## config.mk

```make
export PLATFORM = ihp-sg13g2
export DESIGN_NAME = count_1s
export DESIGN_NICKNAME = d
export VERILOG_FILES = /design/src/rtl/count_1s_pkg.sv /design/src/rtl/count_1s_popcount_tree.sv /design/src/rtl/count_1s.sv
export SDC_FILE = /design/constraint.sdc
export NUM_CORES = 1
export LEC_CHECK = 0
export ABC_AREA = 1
export BUFFER_PORTS_ARGS = -buffer_cell sg13g2_buf_2
export CORE_AREA = 18 18 81 84
export DETAILED_ROUTE_END_ITERATION = 10
export DIE_AREA = 0 0 99 102
export SYNTH_ARGS = -nofsm -noshare
export SYNTH_HDL_FRONTEND = slang
export SYNTH_SLANG_ARGS = --single-unit
```

## constraint.sdc

```tcl
create_clock -name i_clk -period 0.95 [get_ports i_clk]
set_clock_uncertainty 0.05 [all_clocks]
set_input_delay 0.1425 -clock i_clk [delete_from_list [all_inputs] [get_ports i_clk]]
set_output_delay 0.1425 -clock i_clk [all_outputs]
set_load 0.02 [all_outputs]
```

## src/rtl/count_1s_pkg.sv

```systemverilog
// ---------------------------------------------------------------------------
// count_1s_pkg
//
// Shared constants and helpers for the population-count block.
//
// Contents:
//   cnt_width(data_w) : number of bits needed to hold any value 0..data_w.
//                       This is the width of the count result, so a word
//                       of all ones never overflows the count.
// ---------------------------------------------------------------------------
package count_1s_pkg;

  // A count of data_w ones must fit, hence data_w+1 distinct values
  function automatic int cnt_width(input int data_w);
    return $clog2(data_w + 1);
  endfunction

endpackage

```

## src/rtl/count_1s_popcount_tree.sv

```systemverilog
// ---------------------------------------------------------------------------
// popcount_tree
//
// Combinational pairwise adder tree that counts the '1' bits of a word.
//
// Parameters:
//   DATA_W : width of the input word (>= 1)
//   CNT_W  : width of the count (defaults to cnt_width(DATA_W))
//
// Ports:
//   data  input  [DATA_W-1:0]  word whose set bits are counted
//   count output [CNT_W-1:0]   number of set bits in data
// ---------------------------------------------------------------------------
module popcount_tree
  import count_1s_pkg::*;
#(
  parameter int DATA_W = 8,
  parameter int CNT_W  = cnt_width(DATA_W)
) (
  input  logic [DATA_W-1:0] data,
  output logic [CNT_W-1:0]  count
);

  // Leaves are padded up to a power of two so the tree stays balanced.
  // The padding leaves are tied to zero and cost nothing after synthesis.
  localparam int LEVELS = $clog2(DATA_W);
  localparam int LEAVES = 1 << LEVELS;

  // Heap-ordered node array: node 1 is the root, node i has children
  // 2i and 2i+1, and the leaves occupy LEAVES..2*LEAVES-1. Every node is
  // CNT_W wide; a partial sum never exceeds DATA_W, so it cannot overflow.
  logic [CNT_W-1:0] node [1:2*LEAVES-1];

  // Each input bit becomes a zero-extended 1-bit value at a leaf
  for (genvar i = 0; i < LEAVES; i++) begin : g_leaf
    if (i < DATA_W) begin : g_bit
      assign node[LEAVES+i] = CNT_W'(data[i]);
    end else begin : g_pad
      assign node[LEAVES+i] = '0;
    end
  end

  // Internal nodes add their two children
  for (genvar i = 1; i < LEAVES; i++) begin : g_sum
    assign node[i] = node[2*i] + node[2*i+1];
  end

  assign count = node[1];

endmodule

```

## src/rtl/count_1s.sv

```systemverilog
// ---------------------------------------------------------------------------
// count_1s
//
// Registered population count: o_count holds the number of '1' bits that
// i_data carried at the previous rising clock edge. One word per cycle,
// latency of exactly one cycle, no handshake.
//
// Parameters:
//   DATA_W : width of the input word (>= 1)
//   CNT_W  : width of the count output (defaults to clog2(DATA_W+1))
//
// Ports:
//   i_clk   input  1         system clock, rising edge
//   i_rst   input  1         synchronous active-high reset, clears o_count
//   i_data  input  DATA_W    word whose set bits are counted
//   o_count output CNT_W     registered count of set bits
// ---------------------------------------------------------------------------
module count_1s
  import count_1s_pkg::*;
#(
  parameter int DATA_W = 8,
  parameter int CNT_W  = cnt_width(DATA_W)
) (
  input  logic              i_clk,
  input  logic              i_rst,
  input  logic [DATA_W-1:0] i_data,
  output logic [CNT_W-1:0]  o_count
);

  logic [CNT_W-1:0] count_comb;

  popcount_tree #(
    .DATA_W (DATA_W),
    .CNT_W  (CNT_W)
  ) u_tree (
    .data  (i_data),
    .count (count_comb)
  );

  // Output register. Reset takes priority, so a word presented while reset
  // is asserted is dropped rather than counted.
  always_ff @(posedge i_clk) begin
    if (i_rst) begin
      o_count <= '0;
    end else begin
      o_count <= count_comb;
    end
  end

endmodule

```

==> impl_metrics.yaml, run 1 <==
layout:
  nNetsFinal: 95
  syn2layout_area_growth_pct: 60.9
  top_regs: "o_count x4"
  antenna_cells: 0
  fillers: 294
  max_flop_register: "o_count"
  drive_above_1_share_pct: 42.2
  largest_reg_flops: 4
synth:
  ys_ff_latch: 4
  yosysTopAreaCellShare_pct: 31.0
  seq_area_frac_synth_pct: 31.0
  netlist_top_cells_area: "dfrbpq_1, xnor2_1, nand2_2"
  yosys-top-cells-count: "nand2_1, nand2_2, nand3_1, xnor2_1"
  synthFlopType: "dfrbpq_1"
  synth.avg_cell_area_sq_um: 12.9
  yosys_warnings: 1
  synth_largest_area_cell: "dfrbpq_1"
  postSynthCellCount: 49
  synth_area_sq_um: 631
  yosysMostFrequentCell: "nand2_1"
  synthDistinctLibCells: 17
global_route:
  grt_pass1_wl_mm: 2.10
  grt_max_degree: 5
  grt_pass1_vias: 397
  grt.overflow.total: 0
  grtUsagemetal2_pct: 5.17
  grt.metal4_usage_pct: 0
  grt_usage_pct: 1.86
  grtUsagemetal3_pct: 2.53
  antenna_found_initial: 0
  top_usage_layer: "Metal2"
placed_design:
  dpl_worst_slack_ns: -0.192
  hpwl_mm: 1.03
  gp_congestion: 0.506
  portBuffers: 13
floorplan:
  floorplan.initialDensity_pct: 15.7
  die_y_um: 102
  num_tap_cells: 0
  core_sq_um: 4010
  die_area_sq_um: 10100
  rows: 17
  die_x_um: 99
  io_pins: 14
min_path:
  min_path_type: "primary input to flip-flop"
clock_network:
  cts_buffer_depth: 2
  htreeDepth: 1
  clkTransAtPathRegs_ns: 0.03
  cts_sinks: 4
  numCtsBuffers: 3
  cts_tree: "done"
  cts-root-buf: "buf_2"
  holdBufCountCts: 0
timing:
  fin_hold_ws_ns: 0.0996
  fanout_violations: 0
  max_clock_freq_mhz: 1020
  finalSetupViolCount: 3
  drv_slew: 0
  worst_slack_ns: -0.0313
  relSlewSlack_pct: 93.9
  rsz0062_at_grt: "yes"
  finalHoldViolCount: 0
  tightest_slew_ns: 0.152
  fin_crit_ns: 0.981
  min_period_over_period_pct: 103
detailed_routing:
  detail_route.iter0.violations: 13
  wl_per_cell_um: 14.9
  dr.pass1.iters: 2
  ant_nets: 0
  vias_per_cell: 4.36
  dr_total_vias: 362
  drt_wl_total_mm: 1.24
  drc: 0
setup_path:
  max_stage_delay_ns: 0.15
  slowest_stage: "nand3_1"
  path_class: "primary input to flip-flop"
  required_ns: 0.92
  startpoint_type: "primary input"
  endpoint_kind: "flip-flop"
  path_max_fanout: 3
  cp_num_buf_inv: 1
  crit_chain: "buf_16 > nand2_2 > nand3_1 > nand2_2 > nand2_2 > a21oi_2 > xnor2_1 > nand3_1 > nand2b_1 > nor2_2"
  crit_family: "simple AND/OR/NAND/NOR gates"
  critPathMostFrequentCell: "nand2_2"
  cp.arrival_ns: 0.95
pwr:
  irDropWorstVdd_uv: 2630
  power_density_nw_per_um2: 571
  p_leak_uw: 0.191
job:
  drv_cap: 0
run_status:
  run_status: "complete, but fails checks"
  violations: "negative setup slack"
stage by stage:
step / total power, uW / instances / TNS (ns) / util [%] / cell area (sq um)
final: 580 / 83 / -0.0660 / 25.3 / 1020
after global placement: 453 / 78 / -0.552 / 21.9 / 876
after floorplan: 383 / 52 / -0.0241 / - / 664
after detailed placement: 458 / 78 / -0.658 / 21.9 / 876
after global routing: 617 / 83 / -0.405 / 25.3 / 1020
after CTS: 572 / 82 / -0.0488 / 24.1 / 965
cells by family (layout without fill, tap and decap cells):
group	count (synthesis)	after routing	synth area share, %
compound gates	3	3	5.17
buf+inv	5	36	5.17
simple gates	29	29	41.4
other cells	1	4	1.15
xor+xnor	7	7	16.1
flops	4	4	31.0
power breakdown:
part / switching [uW] / internal, uW / total (uW)
clock: 38.6 / 61.4 / 100
combinational: 110 / 111 / 221
sequential: 2.64 / 257 / 259
total: 152 / 429 / 580
per-layer routing:
layer | vias to the layer above | wire length (um)
Metal1 | 221 | -
Metal2 | 141 | 777
Metal3 | 0 | 461
Metal4 | 0 | 0
Metal5 | - | 0
worst paths after layout:
check | start | to | depth (start not counted)
min | i_rst | o_count[3]$_SDFF_PP0_ | 2
max | i_data[2] | o_count[2]$_SDFF_PP0_ | 10
area by class of cell:
type                            instances  area (sq um)  share of cell area [%]
Multi-Input combinational cell         39           426                    42.0
Timing Repair Buffer                   28           301                    29.6
Sequential cell                         4           196                    19.3
Inverter                                5          36.3                    3.57
Tie cell                                4          29.0                    2.86
Clock buffer                            3          27.2                    2.68
cells in the final DEF, fill, tap and decap left out, types with 3 or more instances in the layout:
cell / n
buf_2: 15
buf_1: 14
nand2_2: 8
xnor2_1: 5
nand3_1: 5
nor2_1: 4
dfrbpq_1: 4
tiehi: 4
nand2b_1: 3
nand2_1: 3
repair_timing:
action / 4_1_cts / 5_1_grt
setup buffers: 1 / 1
setup endpoints to repair: 3 / 4
pin swaps: 6 / 7
gates resized for setup: 4 / 6
Power figures use the tool's default switching activity.
==> run 2: changes to the inputs <==
--- a/config.mk
+++ b/config.mk
@@ -10,6 +10,7 @@
 export CORE_AREA = 18 18 81 84
 export DETAILED_ROUTE_END_ITERATION = 10
 export DIE_AREA = 0 0 99 102
+export REMOVE_ABC_BUFFERS = 1
 export SYNTH_ARGS = -nofsm -noshare
 export SYNTH_HDL_FRONTEND = slang
 export SYNTH_SLANG_ARGS = --single-unit
==> run 2 against run 1 <==
  * The run still ends with negative setup slack unresolved
  * Critical path depth did not move
  * Worst setup slack got worse by 0.031 ns
  * Sequential share of layout area is essentially flat
  * Non-clock buffer count is the same
  * Routed wire length increased by 6.7%
  * Utilization hardly changed
  * Sequential cell count did not move
  * Critical endpoint is now o_count[1]$_SDFF_PP0_
  * Highest routed layer is now Metal4
==> impl_metrics.yaml, run 2 (synthesized netlist as in run 1, its figures left out) <==
floorplan:
  num_tap_cells: 0
  rows: 17
  floorplan.initialDensity_pct: 15.7
  core_sq_um: 4010
  io_pins: 14
  die_y_um: 102
  die_x_um: 99
  die_area_sq_um: 10100
layout:
  multi_input_area_sq_um: 421
  max_flop_register: "o_count"
  drive_above_1_share_pct: 41.0
  nNetsFinal: 95
  fin_util_pct: 25.3
  layout.cells.most_common: "buf_2"
  seq_area_sq_um: 196
  final_cell_mix: "buf_2, buf_1, nand2_2, xnor2_1, nand3_1"
  antenna_cells: 0
  fillers: 290
  largest_reg_flops: 4
  top_regs: "o_count x4"
  syn2layout_area_growth_pct: 60.6
setup_path:
  endpoint_kind: "flip-flop"
  slowest_stage: "nand3_1"
  path_class: "primary input to flip-flop"
  startpoint_type: "primary input"
  required_ns: 0.90
  max_stage_delay_ns: 0.16
  cp.arrival_ns: 0.97
  crit_chain: "buf_16 > nand2_2 > nand3_1 > nand2_2 > nand2_2 > a21oi_2 > xnor2_1 > buf_1 > nor2_1 > nor3_1"
  critPathMostFrequentCell: "nand2_2"
  path_max_fanout: 3
clock_network:
  clkTransAtPathRegs_ns: 0.03
  cts_buffer_depth: 2
  holdBufCountCts: 0
  cts_sinks: 4
  htreeDepth: 1
  numCtsBuffers: 3
  cts_tree: "done"
  cts-root-buf: "buf_2"
detailed_routing:
  dr_total_vias: 356
  top_layer: "Metal4"
  detail_route.iter0.violations: 33
  wl_metal4_um: 15
  dr_wl_metal3_um: 474
  metal2_length_um: 832
  dr.pass1.iters: 4
  wl_per_cell_um: 15.9
  ant_nets: 0
  drt_wl_total_mm: 1.32
  drc: 0
  vias_per_cell: 4.29
timing:
  fanout_violations: 0
  rsz0062_at_grt: "yes"
  finalSetupViolCount: 3
  tightest_slew_ns: 0.165
  tns_ns: -0.166
  worst_slack_ns: -0.0621
  max_clock_freq_mhz: 988
  min_period_over_period_pct: 107
  fin_crit_ns: 1.01
  finalHoldViolCount: 0
  relSlewSlack_pct: 93.4
  drv_slew: 0
job:
  drv_cap: 0
min_path:
  whs_path_depth: 2
  min_path_type: "primary input to flip-flop"
global_route:
  grt_usage_pct: 1.89
  grt_pass1_vias: 357
  antenna_found_initial: 0
  grt_max_degree: 5
  grt_pass1_wl_mm: 2.04
  grt.overflow.total: 0
run_status:
  run_status: "complete, but fails checks"
  violations: "negative setup slack"
pwr:
  power_density_nw_per_um2: 575
  p_leak_uw: 0.192
  irDropWorstVdd_uv: 1610
placed_design:
  portBuffers: 13
  gp_congestion: 0.510
  hpwl_mm: 1.02
  dpl_worst_slack_ns: -0.236
==> run 2: final cells by class <==
cell class	count	share of cell area (%)
inverter	5	3.94
timing repair buffer	28	29.7
tie	4	2.86
multi-input combinational	39	41.5
sequential	4	19.3
clock buffer	3	2.68
==> run 2: metal layers <==
metal   vias to the layer above  GRT usage (%)
Metal5                        -              0
Metal4                        0              0
Metal3                        3           2.30
Metal2                      132           5.59
Metal1                      221              -
==> run 2: final timing paths <==
check | slack, ns | endpoint | start
worst max-delay path | -0.06 | o_count[1]$_SDFF_PP0_ | i_data[3]
worst min-delay path | 0.1 | o_count[3]$_SDFF_PP0_ | i_rst
==> run 2: critical path, delay by kind of cell <==
| kind | cells | cell delay, ns |
|---|---|---|
| and+or+nand+nor | 6 | 0.45 |
| buffers and inverters | 2 | 0.15 |
| xor gates and xnor gates | 1 | 0.12 |
| AOI/OAI and AO/OA | 1 | 0.09 |
==> run 2: power breakdown <==
group,switching (uW),internal [uW],total [uW]
registers,2.71,257,259
logic,113,110,223
clock network,39.3,61.4,101
total,155,428,583
==> run 2: what timing repair did <==
| action | in CTS | in global routing |
|---|---|---|
| pin swaps | 5 | 5 |
| setup buffers | 1 | 2 |
| endpoints found under the setup margin | 4 | 4 |
| gates cloned | 0 | 0 |
| resized for setup | 8 | 3 |
==> run 2: metrics by stage <==
step	total power [uW]	hold WS, ns	std cells	cell area [sq um]
floorplan	378	0.148	52	653
global placement	442	0.237	77	858
detailed placement	447	0.238	77	858
CTS	575	0.0952	81	983
global route	619	0.103	83	1010
finish	583	0.0988	83	1010
==> run 3: changes to the inputs <==
==> constraint.sdc (replaced) <==
create_clock -name i_clk -period 0.95 [get_ports i_clk]
set_clock_uncertainty 0.05 [all_clocks]
set_input_delay 0.095 -clock i_clk [delete_from_list [all_inputs] [get_ports i_clk]]
set_output_delay 0.095 -clock i_clk [all_outputs]
set_load 0.02 [all_outputs]
==> run 3 against run 2 <==
  * The flow still finishes with violations (negative setup slack)
  * Worst setup slack improved by 0.022 ns
  * Sequential power about the same
  * Global-route usage increased by 0.073 points
  * Critical path depth increased by 2
  * Via count increased by 5.6%
  * Utilization increased by 0.32 points
  * Sequential share of layout area decreased by 0.24 points
  * Routed wire length increased by 0.83%
  * Non-clock buffer count increased by 1
  * Worst hold slack got worse by 0.043 ns
  * Die area unchanged
==> impl_metrics.yaml, run 3 (synthesized netlist as in run 1, its figures left out) <==
detailed_routing:
  vias_per_cell: 4.48
  detail_route.iter0.violations: 21
  ant_nets: 0
  dr_wl_metal3_um: 489
  dr_total_vias: 376
  metal2_length_um: 837
  wl_metal4_um: 4
  dr.pass1.iters: 2
  drt_wl_total_mm: 1.33
  drc: 0
  wl_per_cell_um: 15.9
floorplan:
  num_tap_cells: 0
  die_y_um: 102
  die_x_um: 99
  core_sq_um: 4010
  die_area_sq_um: 10100
  floorplan.initialDensity_pct: 15.7
  io_pins: 14
  rows: 17
setup_path:
  crit_chain: "buf_16 > inv_4 > nand2_2 > nand3_1 > nand2_2 > nand2_2 > a21oi_2 > buf_2 > xnor2_1 > nor2_2 > nor3_2 > nor2_2"
  critPathMostFrequentCell: "nand2_2"
  max_stage_delay_ns: 0.15
  path_class: "primary input to flip-flop"
  cp_num_buf_inv: 3
  required_ns: 0.92
  startpoint_type: "primary input"
  crit_family: "simple AND/OR/NAND/NOR gates"
  path_max_fanout: 3
  cp.arrival_ns: 0.96
  endpoint_kind: "flip-flop"
  slowest_stage: "nand3_1"
timing:
  relSlewSlack_pct: 93.9
  fanout_violations: 0
  worst_slack_ns: -0.0405
  fin_crit_ns: 0.991
  tightest_slew_ns: 0.154
  max_clock_freq_mhz: 1010
  finalHoldViolCount: 0
  min_period_over_period_pct: 104
  drv_slew: 0
  rsz0062_at_grt: "yes"
  finalSetupViolCount: 2
layout:
  final_cells: 84
  layout.cells.most_common: "buf_2"
  drive_above_1_share_pct: 42.9
  largest_reg_flops: 4
  antenna_cells: 0
  fillers: 294
  top_regs: "o_count x4"
  syn2layout_area_growth_pct: 62.6
  final_cell_mix: "buf_2, buf_1, nand2_2, xnor2_1, nand3_1"
  nNetsFinal: 96
  max_flop_register: "o_count"
run_status:
  run_status: "complete, but fails checks"
  violations: "negative setup slack"
placed_design:
  portBuffers: 13
  gp_congestion: 0.511
  placedCellCount: 77
  hpwl_mm: 1.03
  dpl_worst_slack_ns: -0.183
global_route:
  grt.overflow.total: 0
  grt_pass1_wl_mm: 2.17
  grt_pass1_vias: 374
  grt_max_degree: 5
  grt_usage_pct: 1.96
  antenna_found_initial: 0
clock_network:
  cts_buffer_depth: 2
  cts_sinks: 4
  numCtsBuffers: 3
  htreeDepth: 1
  cts_tree: "done"
  clkTransAtPathRegs_ns: 0.03
  cts-root-buf: "buf_2"
  holdBufCountCts: 0
pwr:
  irDropWorstVdd_uv: 1130
  power_density_nw_per_um2: 576
  p_leak_uw: 0.191
job:
  drv_cap: 0
min_path:
  min_path_type: "primary input to flip-flop"
run 3: cell count changes in the layout (fill, tap and decap cells not counted):
cell     change
buf_2        +2
a21oi_1      -1
a21oi_2      +1
buf_1        -1
nor2_1       +1
nor2_2       -1
run 3: final timing paths:
check | from | end | slack [ns] | cells after the start
min | i_rst | o_count[0]$_SDFF_PP0_ | 0.06 | 2
max | i_data[2] | o_count[2]$_SDFF_PP0_ | -0.04 | 12
run 3: cell type report:
class / instances / area (sq um) / area share [%]
Inverter: 5 / 39.9 / 3.89
Timing Repair Buffer: 29 / 312 / 30.4
Tie cell: 4 / 29.0 / 2.83
Multi-Input combinational cell: 39 / 423 / 41.2
Clock buffer: 3 / 27.2 / 2.65
Sequential cell: 4 / 196 / 19.1
run 3: per-stage QoR:
stage	hold WS, ns	total power [uW]	TNS [ns]	util, %	area [sq um]
after floorplan	0.101	378	0	-	653
after global placement	0.190	443	-0.389	21.4	858
after detailed placement	0.189	447	-0.542	21.4	858
after CTS	0.0440	568	0	23.4	940
after global routing	0.0622	626	-0.325	25.6	1030
final	0.0559	591	-0.0473	25.6	1030
run 3: repair_timing:
item	4_1_cts	5_1_grt
setup buffers	2	2
pin swaps	4	10
gates resized for setup	4	10
setup endpoints to repair	1	4
run 3: metal layers:
metal	part of all wire (%)	track usage [%]
Metal4	0.30	0
Metal3	37	2.30
Metal2	63	5.92
Metal5	0	0
run 3: power by group:
part	switching (uW)	total (uW)	internal [uW]
clock	39.2	101	61.4
combinational	116	231	116
sequential	2.59	259	257
